### src/rtl/clk_lock_supervisor.sv
// Per-channel MMCM/PLL lock supervisor: timed reset pulses, lock timeout, bounded retry.
// Optional feature: define CLK_SUP_LOSS_CNT_EN to add per-channel loss-of-lock counters.
module clk_lock_supervisor #(
    parameter int unsigned N_CH         = 4,
    parameter int unsigned SYNC_STAGES  = 2,
    parameter int unsigned RST_CYCLES   = 16,
    parameter int unsigned LOCK_STABLE  = 64,
    parameter int unsigned LOCK_TIMEOUT = 1024,
    parameter int unsigned MAX_RETRY    = 3
) (
    input  logic              clk,
    input  logic              rst,
    input  logic              start,
    input  logic [N_CH-1:0]   lock_in,
    input  logic [N_CH-1:0]   rearm,
    input  logic [N_CH-1:0]   ch_mask,
    output logic [N_CH-1:0]   mmcm_rst,
    output logic [N_CH-1:0]   ch_locked,
    output logic [N_CH-1:0]   ch_fail,
    output logic              all_locked
`ifdef CLK_SUP_LOSS_CNT_EN
    ,
    output logic [8*N_CH-1:0] loss_cnt
`endif
);

    localparam int unsigned CycMax = (RST_CYCLES > LOCK_TIMEOUT) ? RST_CYCLES : LOCK_TIMEOUT;
    localparam int unsigned CycW   = $clog2(CycMax + 1);
    localparam int unsigned StabW  = $clog2(LOCK_STABLE + 1);
    localparam int unsigned RetryW = $clog2(MAX_RETRY + 1);

    localparam logic [2:0] StIdle   = 3'd0;
    localparam logic [2:0] StReset  = 3'd1;
    localparam logic [2:0] StWait   = 3'd2;
    localparam logic [2:0] StLocked = 3'd3;
    localparam logic [2:0] StFailed = 3'd4;

    // Asynchronous assertion, synchronised release.
    logic [1:0] rst_sync_q;
    logic       rst_int;

    always_ff @(posedge clk or posedge rst) begin
        if (rst) begin
            rst_sync_q <= 2'b11;
        end else begin
            rst_sync_q <= {rst_sync_q[0], 1'b0};
        end
    end

    assign rst_int = rst_sync_q[1];

    logic [N_CH-1:0] sync_q [SYNC_STAGES];
    logic [N_CH-1:0] lk;

    always_ff @(posedge clk or posedge rst_int) begin
        if (rst_int) begin
            for (int s = 0; s < SYNC_STAGES; s++) begin
                sync_q[s] <= '0;
            end
        end else begin
            sync_q[0] <= lock_in;
            for (int s = 1; s < SYNC_STAGES; s++) begin
                sync_q[s] <= sync_q[s-1];
            end
        end
    end

    assign lk = sync_q[SYNC_STAGES-1];

    for (genvar i = 0; i < N_CH; i++) begin : g_ch
        logic [2:0]        st_q, st_d;
        logic [CycW-1:0]   cyc_q, cyc_d;
        logic [StabW-1:0]  stab_q, stab_d;
        logic [RetryW-1:0] retry_q, retry_d, retry_inc;
        logic              mrst_q, locked_q, fail_q;

        assign retry_inc = retry_q + 1'b1;

        always_comb begin
            st_d    = st_q;
            cyc_d   = cyc_q;
            stab_d  = stab_q;
            retry_d = retry_q;
            if (!start) begin
                st_d    = StIdle;
                cyc_d   = '0;
                stab_d  = '0;
                retry_d = '0;
            end else begin
                case (st_q)
                    StIdle: begin
                        st_d    = StReset;
                        cyc_d   = '0;
                        retry_d = '0;
                    end
                    StReset: begin
                        if (cyc_q == CycW'(RST_CYCLES - 1)) begin
                            st_d   = StWait;
                            cyc_d  = '0;
                            stab_d = '0;
                        end else begin
                            cyc_d = cyc_q + 1'b1;
                        end
                    end
                    StWait: begin
                        cyc_d  = cyc_q + 1'b1;
                        stab_d = lk[i] ? stab_q + 1'b1 : '0;
                        // Stability is tested first so it wins a same-cycle timeout.
                        if (lk[i] && stab_q == StabW'(LOCK_STABLE - 1)) begin
                            st_d = StLocked;
                        end else if (cyc_q == CycW'(LOCK_TIMEOUT - 1)) begin
                            retry_d = retry_inc;
                            cyc_d   = '0;
                            stab_d  = '0;
                            st_d    = (retry_inc == RetryW'(MAX_RETRY)) ? StFailed : StReset;
                        end
                    end
                    StLocked: begin
                        if (!lk[i]) begin
                            st_d    = StReset;
                            retry_d = '0;
                            cyc_d   = '0;
                            stab_d  = '0;
                        end
                    end
                    StFailed: begin
                        if (rearm[i]) begin
                            st_d    = StReset;
                            retry_d = '0;
                            cyc_d   = '0;
                        end
                    end
                    default: st_d = StIdle;
                endcase
            end
        end

        always_ff @(posedge clk or posedge rst_int) begin
            if (rst_int) begin
                st_q     <= StIdle;
                cyc_q    <= '0;
                stab_q   <= '0;
                retry_q  <= '0;
                mrst_q   <= 1'b1;
                locked_q <= 1'b0;
                fail_q   <= 1'b0;
            end else begin
                st_q     <= st_d;
                cyc_q    <= cyc_d;
                stab_q   <= stab_d;
                retry_q  <= retry_d;
                mrst_q   <= (st_d == StIdle) || (st_d == StReset) || (st_d == StFailed);
                locked_q <= (st_d == StLocked);
                fail_q   <= (st_d == StFailed);
            end
        end

        assign mmcm_rst[i]  = mrst_q;
        assign ch_locked[i] = locked_q;
        assign ch_fail[i]   = fail_q;

`ifdef CLK_SUP_LOSS_CNT_EN
        logic       loss_ev;
        logic [7:0] loss_q;

        assign loss_ev = start && (st_q == StLocked) && !lk[i];

        always_ff @(posedge clk or posedge rst_int) begin
            if (rst_int) begin
                loss_q <= '0;
            end else if (rearm[i]) begin
                loss_q <= '0;
            end else if (loss_ev && loss_q != 8'hFF) begin
                loss_q <= loss_q + 1'b1;
            end
        end

        assign loss_cnt[8*i +: 8] = loss_q;
`endif
    end

    always_ff @(posedge clk or posedge rst_int) begin
        if (rst_int) begin
            all_locked <= 1'b0;
        end else begin
            all_locked <= (|ch_mask) && (&(ch_locked | ~ch_mask));
        end
    end

endmodule

### config.mk
export PLATFORM = ihp-sg13g2
export DESIGN_NAME = clk_lock_supervisor
export DESIGN_NICKNAME = d
export VERILOG_FILES = /design/src/rtl/clk_lock_supervisor.sv
export SDC_FILE = /design/constraint.sdc
export NUM_CORES = 1
export LEC_CHECK = 0
export ABC_AREA = 0
export BUFFER_PORTS_ARGS = -buffer_cell sg13g2_buf_1
export CORE_ASPECT_RATIO = 1.75
export CORE_MARGIN = 22
export CORE_UTILIZATION = 65
export DETAILED_ROUTE_END_ITERATION = 8
export GPL_ROUTABILITY_DRIVEN = 1
export PLACE_DENSITY = 0.88
export SYNTH_ARGS = -nofsm -noshare
export SYNTH_HDL_FRONTEND = slang
export SYNTH_SLANG_ARGS = --single-unit
### constraint.sdc
create_clock -name clk -period 7.4 [get_ports clk]
set_clock_uncertainty 0.1 [all_clocks]
set_input_delay 0 -clock clk [delete_from_list [all_inputs] [get_ports clk]]
set_output_delay 0 -clock clk [all_outputs]
set_load 0.03 [all_outputs]
==> impl_metrics.env <==
export IMPL_status="complete, but fails checks"
export IMPL_violations="max-fanout violations"
export IMPL_hold_viol_final=0
export IMPL_drt_iter0_drc=375
export IMPL_power_mw=1.35
export IMPL_clock_sinks=111
export IMPL_route_metal4_wl_mm=1.37
export IMPL_drv_fanout=1
export IMPL_metal3_length_mm=6.86
export IMPL_synth_cell_type_count=32
export IMPL_crit_arrival_ns=1.96
export IMPL_grt_pass1_vias=5058
export IMPL_ant_nets=0
export IMPL_power_switching_mw=0.197
export IMPL_overflow=0
export IMPL_setup_violations_final=0
export IMPL_fin_crit_ns=1.88
export IMPL_grt_start_max_net_pins=17
export IMPL_ys_seq_elements=111
export IMPL_final_core_util_pct=71.8
export IMPL_antenna_found_initial=0
export IMPL_grt_total_usage_pct=8.51
export IMPL_finalInstanceArea_um2=12000
export IMPL_fp_dieH_um=216
export IMPL_cts_htree_levels=4
export IMPL_cp_endpoint="g_ch[3].fail_q"
export IMPL_grt_pass1_wl_mm=30.6
export IMPL_areaGrowthSynthToFinish_pct=8.65
export IMPL_wl_mm=18.8
export IMPL_critPathKind="reg -> reg"
export IMPL_endpoint_kind="flip-flop"
export IMPL_cp_cell_sequence="nand4_1, nor3_2, mux2_1, nand3_1, o21ai_1, dlygate4sd3_1"
export IMPL_drc=0
export IMPL_place_hpwl_mm=14.0
export IMPL_synth_top_area_cell="dfrbpq_1"
export IMPL_n_antenna_cell=0
export IMPL_worst_setup_path_start_kind="flip-flop"
export IMPL_drive_gt1_share_pct=2.61
export IMPL_top_layer_used="Metal5"
export IMPL_place_inst=733
export IMPL_slowest_stage="dlygate4sd3_1"
export IMPL_cts_repair_resized=0
export IMPL_reg2reg_from="g_ch[3].cyc_q[0]"
export IMPL_ys_top_cells_by_count="o21ai_1 (122), dfrbpq_1 (111), nand2_1 (68)"
export IMPL_die_area_um2=30800
export IMPL_swShare_pct=14.5
export IMPL_worstMarginPinSlew_ns=0.414
export IMPL_place_area_um2=11000
export IMPL_critPathRequiredTime_ns=7.48
export IMPL_max_slew_margin_pct=83.5
export IMPL_die_w_um=142
export IMPL_synth_area_per_cell_um2=15.2
export IMPL_syn_inst=726
export IMPL_startpoint="g_ch[3].cyc_q[0]"
export IMPL_ys_warn_count=1
export IMPL_dr_pass1_iters=4
export IMPL_avgViaCountPerCell=7.10
export IMPL_cts_made_buffers=17
export IMPL_synth_ff_type="dfrbpq_1"
export IMPL_setup_slack_ns=5.52
export IMPL_synthesis_area_um2=11000
export IMPL_p_comb_share_pct=3.4
export IMPL_power_density_nw_per_um2=113
export IMPL_synth_most_common_cell="o21ai_1"
export IMPL_synth_nets=741
export IMPL_wl_per_cell_um=24.6
export IMPL_place_congestion=0.499
export IMPL_maxCapViolations=0
export IMPL_cts_tree="done"
export IMPL_root_buffer="buf_8"
export IMPL_final_nets=781
export IMPL_rsz0062_at_grt="no"
export IMPL_n_tap_cell=0
export IMPL_holdCritPathClass="in -> reg"
export IMPL_ys_seq_area_share_pct=49.4
export IMPL_clock_path_buffers=2
export IMPL_portBuffers=27
export IMPL_pre_cts_slack_ns=5.70
export IMPL_final_period_utilization_pct=25.4
export IMPL_fin_tns_setup_ns=0
export IMPL_core_rowCount=45
export IMPL_fmax_ghz=0.532
export IMPL_vias=5430
export IMPL_multi_input_area_um2=4890
export IMPL_synth_area_leaders="dfrbpq_1 (49%), o21ai_1 (10%), nand2_1 (4.5%), nor2_1 (4.3%), a21oi_1 (4.0%)"
export IMPL_final_cell_count_no_fill=765
export IMPL_core_um2=16700
export IMPL_leakagePower_nw=372
export IMPL_seqPwrFrac_pct=60.7
export IMPL_power_share_clock_pct=35.9
export IMPL_start_util_pct=66.1
export IMPL_p_int_mw=1.16
export IMPL_clk_pin_slew_ns=0.03
export IMPL_reg2reg_slack_ns=5.52
export IMPL_ff2ff_path_depth=6
export IMPL_cpPeakStageDelay_ns=0.38
export IMPL_slew_viol_final=0
export IMPL_crit_fanout=7
export IMPL_netlist_area_leader_share_pct=49.4
export IMPL_hold_ws_ns=0.0506
export IMPL_peakVddDrop_v=0.00131
export IMPL_wl_metal2_mm=10.6
export IMPL_pin_count=28
export IMPL_seqCellArea_um2=5440
export IMPL_reg2reg_to="g_ch[3].fail_q"
export IMPL_clk_latency_ns=0.30
export IMPL_fillerInstances=724
## timing repair
item	CTS	global route
setup buffers	0	0
hold buffers	14	0
endpoints found under the hold margin	24	0
setup endpoints to repair	0	0
## worst min-delay path by stage
stage | start | endpoint | slack [ns] | cells after the start
after floorplan | lock_in[0] | sync_q[4] | -0.07 | 0
after global placement | lock_in[0] | sync_q[4] | -0.02 | 1
after detailed placement | lock_in[1] | sync_q[5] | -0.02 | 1
after CTS | lock_in[0] | sync_q[4] | 0.03 | 2
after global routing | lock_in[0] | sync_q[4] | 0.03 | 2
final | lock_in[0] | sync_q[4] | 0.05 | 2
## flip-flops by register name, indices dropped and copies added (netlist names)
name           count
g_ch.cyc_q        44
g_ch.stab_q       28
g_ch.retry_q       8
g_ch.st_q          8
g_ch.fail_q        4
g_ch.locked_q      4
g_ch.mrst_q        4
lk                 4
sync_q             4
rst_sync_q         2
all_locked         1
## layer usage
| metal | vias up | track usage [%] |
|---|---|---|
| Metal1 | 2656 | - |
| Metal2 | 2534 | 24.5 |
| Metal3 | 238 | 10.5 |
| Metal5 | - | 0 |
| Metal4 | 2 | 0.710 |
## layout by cell type (no fill, tap or decap), types with 5 or more instances in the layout
cell / count
nor2_1: 65
dfrbpq_1: 111
xor2_1: 10
nor2b_1: 19
nor3_1: 16
a21o_1: 22
dlygate4sd3_1: 14
and4_1: 8
nor4_1: 10
a22oi_1: 7
nand2b_1: 29
a21oi_1: 49
and2_1: 15
buf_16: 16
inv_1: 38
nand3b_1: 7
nand4_1: 19
buf_1: 61
nand2_1: 68
o21ai_1: 122
and3_1: 5
or2_1: 5
nand3_1: 31
## critical path: cells and delay by family (launching register included)
kind	cells	cell delay, ns
AOI/OAI and AO/OA	1	0.07
buffers and inverters	1	0.38
DFF	1	0.24
muxes	1	0.23
and+or+nand+nor	3	0.75
## logic make-up after synthesis
logic type	synth area share, %
and+or+nand+nor	24.7
DFF	49.4
xor gates and xnor gates	1.71
muxes	0.329
AOI/OAI and AO/OA	17.7
buffers and inverters	6.13
other	0.0659
## power groups by stage
stage               logic [mW]  registers (mW)  clock network [mW]
floorplan               0.0282           0.835                   0
global placement        0.0405           0.828                   0
detailed placement      0.0419           0.829                   0
CTS                     0.0461           0.821               0.493
global route            0.0514           0.822               0.513
finish                  0.0464           0.822               0.486
## cell type report
| cell class | count | area share, % |
|---|---|---|
| Multi-Input combinational cell | 523 | 40.9 |
| Clock buffer | 17 | 6.26 |
| Sequential cell | 111 | 45.4 |
| Inverter | 37 | 1.68 |
| Tie cell | 1 | 0.0607 |
| Clock inverter | 1 | 0.0455 |
| Timing Repair Buffer | 75 | 5.61 |
No activity file was read; power rests on OpenSTA's default activity.
